==> src/rtl/cp0_vic.sv <==
// ---------------------------------------------------------------------------
// cp0_vic : coprocessor-0 with a vectored, nested interrupt controller.
//
// Holds the CP0 register file and an EPC/level stack for nested service.
// Internal exceptions and maskable, priority-ordered external interrupts
// push the stack and force a jump. ERET pops the stack and jumps back.
//
// Ports
//   clk, rst            clock (rising edge), asynchronous active-high reset
//   debug_addr_cp0      debug register select
//   debug_data_cp0      combinational read of debug_addr_cp0
//   cp_oper             0 none, 1 MTC0, 2 MFC0, 3 ERET, others none
//   addr_r              MFC0 register address
//   data_readFromCP0    registered MFC0 result, held until the next MFC0
//   addr_w              MTC0 register address
//   data_writeToCP0     MTC0 data
//   cause               internal exception code, 0 = no exception
//   interruptSignal     level-sensitive external requests (N_IRQ-1 highest)
//   except_ret_addr     return address pushed on exception/interrupt entry
//   epc_ctrl            one-cycle force-jump pulse
//   jumpAddressExcept   jump target, valid while epc_ctrl = 1
//   exceptClear         one-cycle flush pulse on exception/interrupt entry
//   nest_level          current stack occupancy
// ---------------------------------------------------------------------------
module cp0_vic #(
   parameter int          N_IRQ       = 4,
   parameter int          NEST_DEPTH  = 4,
   parameter logic [31:0] VECTOR_BASE = 32'h0000_0024
) (
   input  logic                            clk,
   input  logic                            rst,
   input  logic [4:0]                      debug_addr_cp0,
   output logic [31:0]                     debug_data_cp0,
   input  logic [2:0]                      cp_oper,
   input  logic [4:0]                      addr_r,
   output logic [31:0]                     data_readFromCP0,
   input  logic [4:0]                      addr_w,
   input  logic [31:0]                     data_writeToCP0,
   input  logic [4:0]                      cause,
   input  logic [N_IRQ-1:0]                interruptSignal,
   input  logic [31:0]                     except_ret_addr,
   output logic                            epc_ctrl,
   output logic [31:0]                     jumpAddressExcept,
   output logic                            exceptClear,
   output logic [$clog2(NEST_DEPTH+1)-1:0] nest_level
);

   localparam int SPW = $clog2(NEST_DEPTH + 1);
   localparam int IW  = $clog2(NEST_DEPTH);
   localparam int LW  = $clog2(N_IRQ + 2);

   localparam logic [4:0] A_STATUS = 5'd12;
   localparam logic [4:0] A_CAUSE  = 5'd13;
   localparam logic [4:0] A_EPC    = 5'd14;
   localparam logic [4:0] A_EBASE  = 5'd15;

   localparam logic [LW-1:0]  EXC_LVL = LW'(N_IRQ + 1);
   localparam logic [SPW-1:0] FULL_SP = SPW'(NEST_DEPTH);

   // architectural state
   logic [31:0]   regs [32];
   logic [31:0]   status_q;
   logic [31:0]   ebase_q;
   logic [4:0]    exc_code_q;
   logic          sov_q;
   logic [SPW-1:0] sp_q;
   logic [LW-1:0] lvl_q;
   logic [31:0]   stk_epc [NEST_DEPTH];
   logic [LW-1:0] stk_lvl [NEST_DEPTH];

   // decoded operation and event signals
   logic          is_mtc0, is_mfc0, is_eret;
   logic          wr_status, wr_cause, wr_ebase, wr_gpr;
   logic          stack_full, stack_empty;
   logic [IW-1:0] top_idx, push_idx;
   logic [N_IRQ-1:0] masked;
   logic          irq_any;
   logic [LW-1:0] irq_lvl;
   logic          take_exc, take_irq, take_eret, take_any;
   logic [31:0]   irq_target, target;
   logic [31:0]   epc_view, cause_view;
   logic [31:0]   mfc0_val;

   assign nest_level = sp_q;

   // Operation decode. MTC0 to EPC (and everything else that is not a
   // special register) is routed away from the special registers here.
   always_comb begin
      is_mtc0   = (cp_oper == 3'd1);
      is_mfc0   = (cp_oper == 3'd2);
      is_eret   = (cp_oper == 3'd3);
      wr_status = is_mtc0 && (addr_w == A_STATUS);
      wr_cause  = is_mtc0 && (addr_w == A_CAUSE);
      wr_ebase  = is_mtc0 && (addr_w == A_EBASE);
      wr_gpr    = is_mtc0 && (addr_w != A_STATUS) && (addr_w != A_CAUSE) &&
                  (addr_w != A_EPC) && (addr_w != A_EBASE);
   end

   // Stack pointer bookkeeping. When the stack is full an exception
   // overwrites the top entry instead of growing the stack.
   always_comb begin
      stack_full  = (sp_q == FULL_SP);
      stack_empty = (sp_q == '0);
      top_idx     = IW'(sp_q - SPW'(1));
      push_idx    = stack_full ? top_idx : IW'(sp_q);
      epc_view    = stack_empty ? 32'd0 : stk_epc[top_idx];
   end

   // Priority encoder: the last (highest-numbered) masked request wins.
   // The level it would run at is its index plus one.
   always_comb begin
      masked  = interruptSignal & status_q[8 +: N_IRQ];
      irq_any = 1'b0;
      irq_lvl = '0;
      for (int k = 0; k < N_IRQ; k++) begin
         if (masked[k]) begin
            irq_any = 1'b1;
            irq_lvl = LW'(k + 1);
         end
      end
   end

   // Event arbitration: exception > interrupt > ERET. An interrupt only
   // preempts strictly lower levels, so a held request cannot re-enter
   // its own handler. Vector spacing is 8 bytes per level.
   always_comb begin
      take_exc   = (cause != 5'd0);
      take_irq   = !take_exc && status_q[0] && irq_any &&
                   (irq_lvl > lvl_q) && !stack_full;
      take_eret  = is_eret && !take_exc && !take_irq && !stack_empty;
      take_any   = take_exc || take_irq || take_eret;
      irq_target = ebase_q + {{(32-LW-3){1'b0}}, irq_lvl, 3'b000};
      target     = 32'd0;
      if (take_exc)
         target = ebase_q;
      else if (take_irq)
         target = irq_target;
      else if (take_eret)
         target = stk_epc[top_idx];
   end

   // Cause as software sees it: IP is the live request lines, not a
   // stored copy.
   always_comb begin
      cause_view              = 32'd0;
      cause_view[31]          = sov_q;
      cause_view[6:2]         = exc_code_q;
      cause_view[8 +: N_IRQ]  = interruptSignal;
   end

   function automatic logic [31:0] read_cp0(input logic [4:0] a);
      logic [31:0] v;
      case (a)
         A_STATUS: v = status_q;
         A_CAUSE:  v = cause_view;
         A_EPC:    v = epc_view;
         A_EBASE:  v = ebase_q;
         default:  v = regs[a];
      endcase
      return v;
   endfunction

   // Read ports: the debug port is purely combinational, the MFC0 value
   // is captured into data_readFromCP0 at the edge.
   always_comb begin
      debug_data_cp0 = read_cp0(debug_addr_cp0);
      mfc0_val       = read_cp0(addr_r);
   end

   // General-purpose CP0 registers, written only by MTC0.
   always_ff @(posedge clk or posedge rst) begin
      if (rst) begin
         for (int i = 0; i < 32; i++)
            regs[i] <= 32'd0;
      end else if (wr_gpr) begin
         regs[addr_w] <= data_writeToCP0;
      end
   end

   // Status and EBASE are software-owned; hardware never modifies them.
   always_ff @(posedge clk or posedge rst) begin
      if (rst) begin
         status_q <= 32'd0;
         ebase_q  <= VECTOR_BASE;
      end else begin
         if (wr_status)
            status_q <= data_writeToCP0;
         if (wr_ebase)
            ebase_q <= data_writeToCP0;
      end
   end

   // Cause fields: a hardware exception beats a simultaneous MTC0.
   // SOV can only be cleared by software, and a same-cycle overflow
   // keeps it set.
   always_ff @(posedge clk or posedge rst) begin
      if (rst) begin
         exc_code_q <= 5'd0;
         sov_q      <= 1'b0;
      end else begin
         if (take_exc)
            exc_code_q <= cause;
         else if (wr_cause)
            exc_code_q <= data_writeToCP0[6:2];
         if (take_exc && stack_full)
            sov_q <= 1'b1;
         else if (wr_cause && !data_writeToCP0[31])
            sov_q <= 1'b0;
      end
   end

   // EPC/level stack and the current level. Entry pushes the level being
   // left so ERET can restore it along with the return address.
   always_ff @(posedge clk or posedge rst) begin
      if (rst) begin
         sp_q  <= '0;
         lvl_q <= '0;
         for (int i = 0; i < NEST_DEPTH; i++) begin
            stk_epc[i] <= 32'd0;
            stk_lvl[i] <= '0;
         end
      end else if (take_exc || take_irq) begin
         stk_epc[push_idx] <= except_ret_addr;
         stk_lvl[push_idx] <= lvl_q;
         if (!stack_full)
            sp_q <= sp_q + SPW'(1);
         lvl_q <= take_exc ? EXC_LVL : irq_lvl;
      end else if (take_eret) begin
         sp_q  <= sp_q - SPW'(1);
         lvl_q <= stk_lvl[top_idx];
      end
   end

   // Registered outputs: jump/flush pulses last exactly one cycle, the
   // MFC0 result holds until the next MFC0.
   always_ff @(posedge clk or posedge rst) begin
      if (rst) begin
         epc_ctrl          <= 1'b0;
         jumpAddressExcept <= 32'd0;
         exceptClear       <= 1'b0;
         data_readFromCP0  <= 32'd0;
      end else begin
         epc_ctrl          <= take_any;
         jumpAddressExcept <= target;
         exceptClear       <= take_exc || take_irq;
         if (is_mfc0)
            data_readFromCP0 <= mfc0_val;
      end
   end

endmodule

==> config.mk <==
export PLATFORM = ihp-sg13g2
export DESIGN_NAME = cp0_vic
export DESIGN_NICKNAME = d
export VERILOG_FILES = /design/src/rtl/cp0_vic.sv
export SDC_FILE = /design/constraint.sdc
export NUM_CORES = 2
export LEC_CHECK = 0
export BUFFER_PORTS_ARGS = -buffer_cell sg13g2_buf_4
export CORE_MARGIN = 35
export CORE_UTILIZATION = 36
export DETAILED_ROUTE_END_ITERATION = 10
export SLEW_MARGIN = 40
export SYNTH_ARGS = -nofsm -noshare
export SYNTH_HDL_FRONTEND = slang
export SYNTH_SLANG_ARGS = --single-unit
==> constraint.sdc <==
create_clock -name clk -period 28.8 [get_ports clk]
set_input_delay 5.76 -clock clk [delete_from_list [all_inputs] [get_ports clk]]
set_output_delay 5.76 -clock clk [all_outputs]
set_load 0.02 [all_outputs]
==> run summary <==
Together, buffers and inverters on the worst path number 9. The average wire length per cell after detail routing was 59.39 um; the number of cells produced by synthesis was 4466. The checks that failed: max-fanout violations.

In the detailed route, the total length drawn on Metal4 is 13.13 mm. The most critical setup path has its startpoint at debug_addr_cp0[0]. The critical path goes through buf_4 > buf_1 > buf_1 > buf_1 > buf_1 > buf_1 > buf_1 > buf_1 > mux4_1 > mux4_1 > nor2_1 > o21ai_1 > buf_4. The clock reaches the later pin of the worst-skew pair after 430 ps. The logs give 17 for the pin count of the biggest net entering global routing and 0.5127 for the final estimated routing congestion in global placement. Cell repeated most along the worst path: sg13g2_buf_1. The floorplan has 147 rows.

The family with the most delay on the worst path is buffers and inverters. The first detailed-routing pass took 5 iterations. The maximum clock rate was 0.06783 GHz. After clock tree synthesis, the clock-pin slew on the worst setup and hold paths is 20 ps. The most common cell in the netlist is sg13g2_mux2_1. The number of nets produced by synthesis is 4559. Worst hold path class: reg -> reg. The tools report the total number of clock tree sinks as 1178. The largest single stage delay on the critical path is 380 ps. The logs give 0.3115 mm^2 for the area of the core and 0.1609 for the Metal3 track demand over resource. For the total die area, the log shows 0.3982 mm^2. TritonCTS built the clock tree.

The count of cell types in the netlist is 36. The detailed router put a total of 144.3 mm of wire on Metal2. The share of layout cells above drive strength 1 works out to 0.08309. The final instance count without filler cells came out at 5056. The run gives 43703 as the number of global-route vias before repair.

The post-route antenna net violation count is 0, and the via density per instance is 8.302. The area share of the largest cell type after synthesis works out to 0.5092. In the synthesized netlist the dominant register cell turns out to be sg13g2_dfrbpq_1. Once detailed placement completed, the half-perimeter wirelength came to 229.3 mm. The total power density per cell area is 38.74 mW/mm^2. Across all setup checks in the final design, the least slack found is 14060 ps. The tools report the final hold violation count as 0. The tools report the endpoint type of the worst setup path as an output port. In the final design database the tool counted 5137 nets. TritonCTS created 197 clock buffers. The number of hold buffers added after CTS is 0, and the time the worst path needs with I/O delays and setup is 14740 ps.

The run finished, with violations left. The worst-case headroom to the max-slew limit was 0.5411; the area growth from synthesis to layout was 10.94%. The buffers inserted during post-CTS setup optimization was 0; the max-slew violation total from the final report was 0. The largest vdd supply drop came out at 0.0009509 V. The launch point of the worst hold path was data_readFromCP0[23]$_DFFE_PP0P_. The tools report the number of warnings printed during yosys synthesis as 1. The floorplan step set the die height to 631.1 um.

The initial standard-cell utilization of the core was 0.3638. In this run the critical register-to-register path is launched from nest_level[0]$_DFFE_PP0P_. Setup slack on the worst reg-to-reg path comes out at 26170 ps. The run gives 1 as the number of max-fanout violations in the final report.

Once placement completed, the tool counted placed cells totaling 4845. Synthesis inferred 1178 register bits. The tree is rooted in a sg13g2_buf_16. During placement, the flow inserted port buffers numbering 193. The count of fill cells added during filler insertion is 17674, and the vias after detailed routing is 41977. Critical path's slowest cell: sg13g2_buf_1. The combined global-route utilization of all metal layers was 0.09379; the mean post-synth cell area was 25.38 um^2.

The tools report the synthesized cell area as 0.1133 mm^2. At the placement stage, the worst setup path has a slack of 14050 ps. The cell type with the highest aggregate area in the netlist was sg13g2_dfrbpq_1.

The run gives 23040 ps as the endpoint required time on the critical path. In this run, post-CTS repair resized a total of 0 instances. The logs give 5 for the number of H-tree levels and 0 for the number of endpoints failing setup at the final stage.

The number of max-capacitance violations reported is 0. The first global-routing pass estimated 414.0 mm of wire. The logs give 0 for the global route total overflow and 1 for the initial antenna violation count.

The Metal4 usage was 0.004921. The analysis attributes to cell leakage a power of 12580 nW. Sorting the synthesized cells by how often they occur yields 1232 x sg13g2_mux2_1, 1178 x sg13g2_dfrbpq_1, 472 x sg13g2_mux4_1. Start-to-end type of the worst setup path: in -> out. The number of well taps came out at 0.

The sequential fraction of the synthesis area came out at 0.5092. Iteration-0 DRC count of the detailed router: 3036. Yosys attributes the largest share of cell area to sg13g2_dfrbpq_1 51%, sg13g2_mux2_1 20%, sg13g2_mux4_1 16%, sg13g2_buf_2 1.8%, sg13g2_buf_1 1.8%. In the routed design, unresolved DRC markers number 0. The tools report the wire length after detailed routing as 300.3 mm. Data arrives at the worst endpoint at 8980 ps. The worst setup path is launched from an input pin. The part of the cycle the worst path needs is 0.5119, and the global routing Metal2 resource utilization is 0.2133. For the final database, setup skew stands at 23.47 ps. In the final timing run, aggregate negative setup slack is 0 ps.

The largest fanout on the critical path works out to 8. The total Metal3 wirelength after detailed routing was 142.1 mm; the width of the die was 631.1 um. No sink is reached through more buffers than the 4 on the longest clock path. In this run the most used layer during global routing was Metal2. Setup repair after global routing left no endpoint under its margin. At the pin with the least slew margin, the transition time is 1151 ps.

The tools report the number of top-level pins as 194.
[path summary, 6_finish.rpt]
| kind | endpoint | cells past startpoint |
|---|---|---|
| worst max-delay path | debug_data_cp0[20] | 13 |
| worst min-delay path | data_readFromCP0[23]$_DFFE_PP0P_ | 2 |
| worst max register to register | data_readFromCP0[10]$_DFFE_PP0P_ | 7 |
| worst min register to register | data_readFromCP0[23]$_DFFE_PP0P_ | 2 |
| max in group asynchronous | data_readFromCP0[21]$_DFFE_PP0P_ | 14 |
| min in group asynchronous | regs[70]$_DFFE_PP0P_ | 2 |
[placed cells by master (no fill, tap or decap), types with 66 or more instances in the layout]
cell / instances
sg13g2_mux2_1: 1232
sg13g2_dfrbpq_1: 1178
sg13g2_buf_1: 765
sg13g2_mux4_1: 472
sg13g2_buf_16: 210
sg13g2_buf_4: 193
sg13g2_nand2_1: 147
sg13g2_a221oi_1: 121
sg13g2_a22oi_1: 113
sg13g2_o21ai_1: 93
sg13g2_a21oi_1: 79
sg13g2_nor2_1: 73
sg13g2_nand3_1: 66
[per-layer routing]
| layer | vias to the layer above | part of all wire |
|---|---|---|
| Metal5 | - | 0.0025 |
| Metal4 | 38 | 0.044 |
| Metal3 | 1355 | 0.47 |
| Metal2 | 21156 | 0.48 |
| Metal1 | 19428 | - |
[power by group]
part | internal [mW] | total, mW | switching (mW)
Clock | 1.06 | 1.61 | 0.533
Combinational | 0.349 | 0.662 | 0.313
Sequential | 2.50 | 2.60 | 0.0982
[registers in the layout, indices dropped and copies added, names as in the netlist]
name	count
exc_code_q	5
status_q	32
ebase_q	32
data_readFromCP0	32
exceptClear	1
nest_level	3
stk_epc	128
regs	896
epc_ctrl	1
jumpAddressExcept	32
stk_lvl	12
lvl_q	3
sov_q	1
[worst register-to-register path: stages, from the launching register on]
cell and delay [ps]:
sg13g2_dfrbpq_1 200, sg13g2_buf_1 210, sg13g2_buf_1 310, sg13g2_buf_1 380
sg13g2_mux4_1 450, sg13g2_a221oi_1 590, sg13g2_o21ai_1 240, sg13g2_and2_1 120
[stage by stage]
stage	instance area, um^2	power [mW]	hold slack (ps)	util
global placement	116200	3.269	285.1	0.3729
floorplan	113300	3.236	259.8	-
finish	125700	4.870	291.9	0.4036
global route	125700	4.967	310.3	0.4036
detailed placement	116200	3.278	289.6	0.3730
CTS	125700	4.854	297.9	0.4036
[cells by family (layout without fill, tap and decap cells)]
group | count (synthesis) | after routing | synth area share
AOI/OAI and AO/OA | 424 | 424 | 0.04212
other | 0 | 1 | 0
buffers and inverters | 644 | 1233 | 0.05184
and+or+nand+nor | 514 | 514 | 0.04057
DFF | 1178 | 1178 | 0.5092
muxes | 1704 | 1704 | 0.3560
xor gates and xnor gates | 2 | 2 | 0.0002562
[cell type report]
type / count / area (um^2) / area share
sequential: 1178 / 57710 / 0.4590
multi-input combinational: 2644 / 49770 / 0.3959
timing repair buffer: 958 / 8354 / 0.06644
clock buffer: 210 / 9526 / 0.07577
antenna: 1 / 5.443 / 0.00004330
inverter: 65 / 353.8 / 0.002814
No activity file was read; power rests on OpenSTA's default activity.
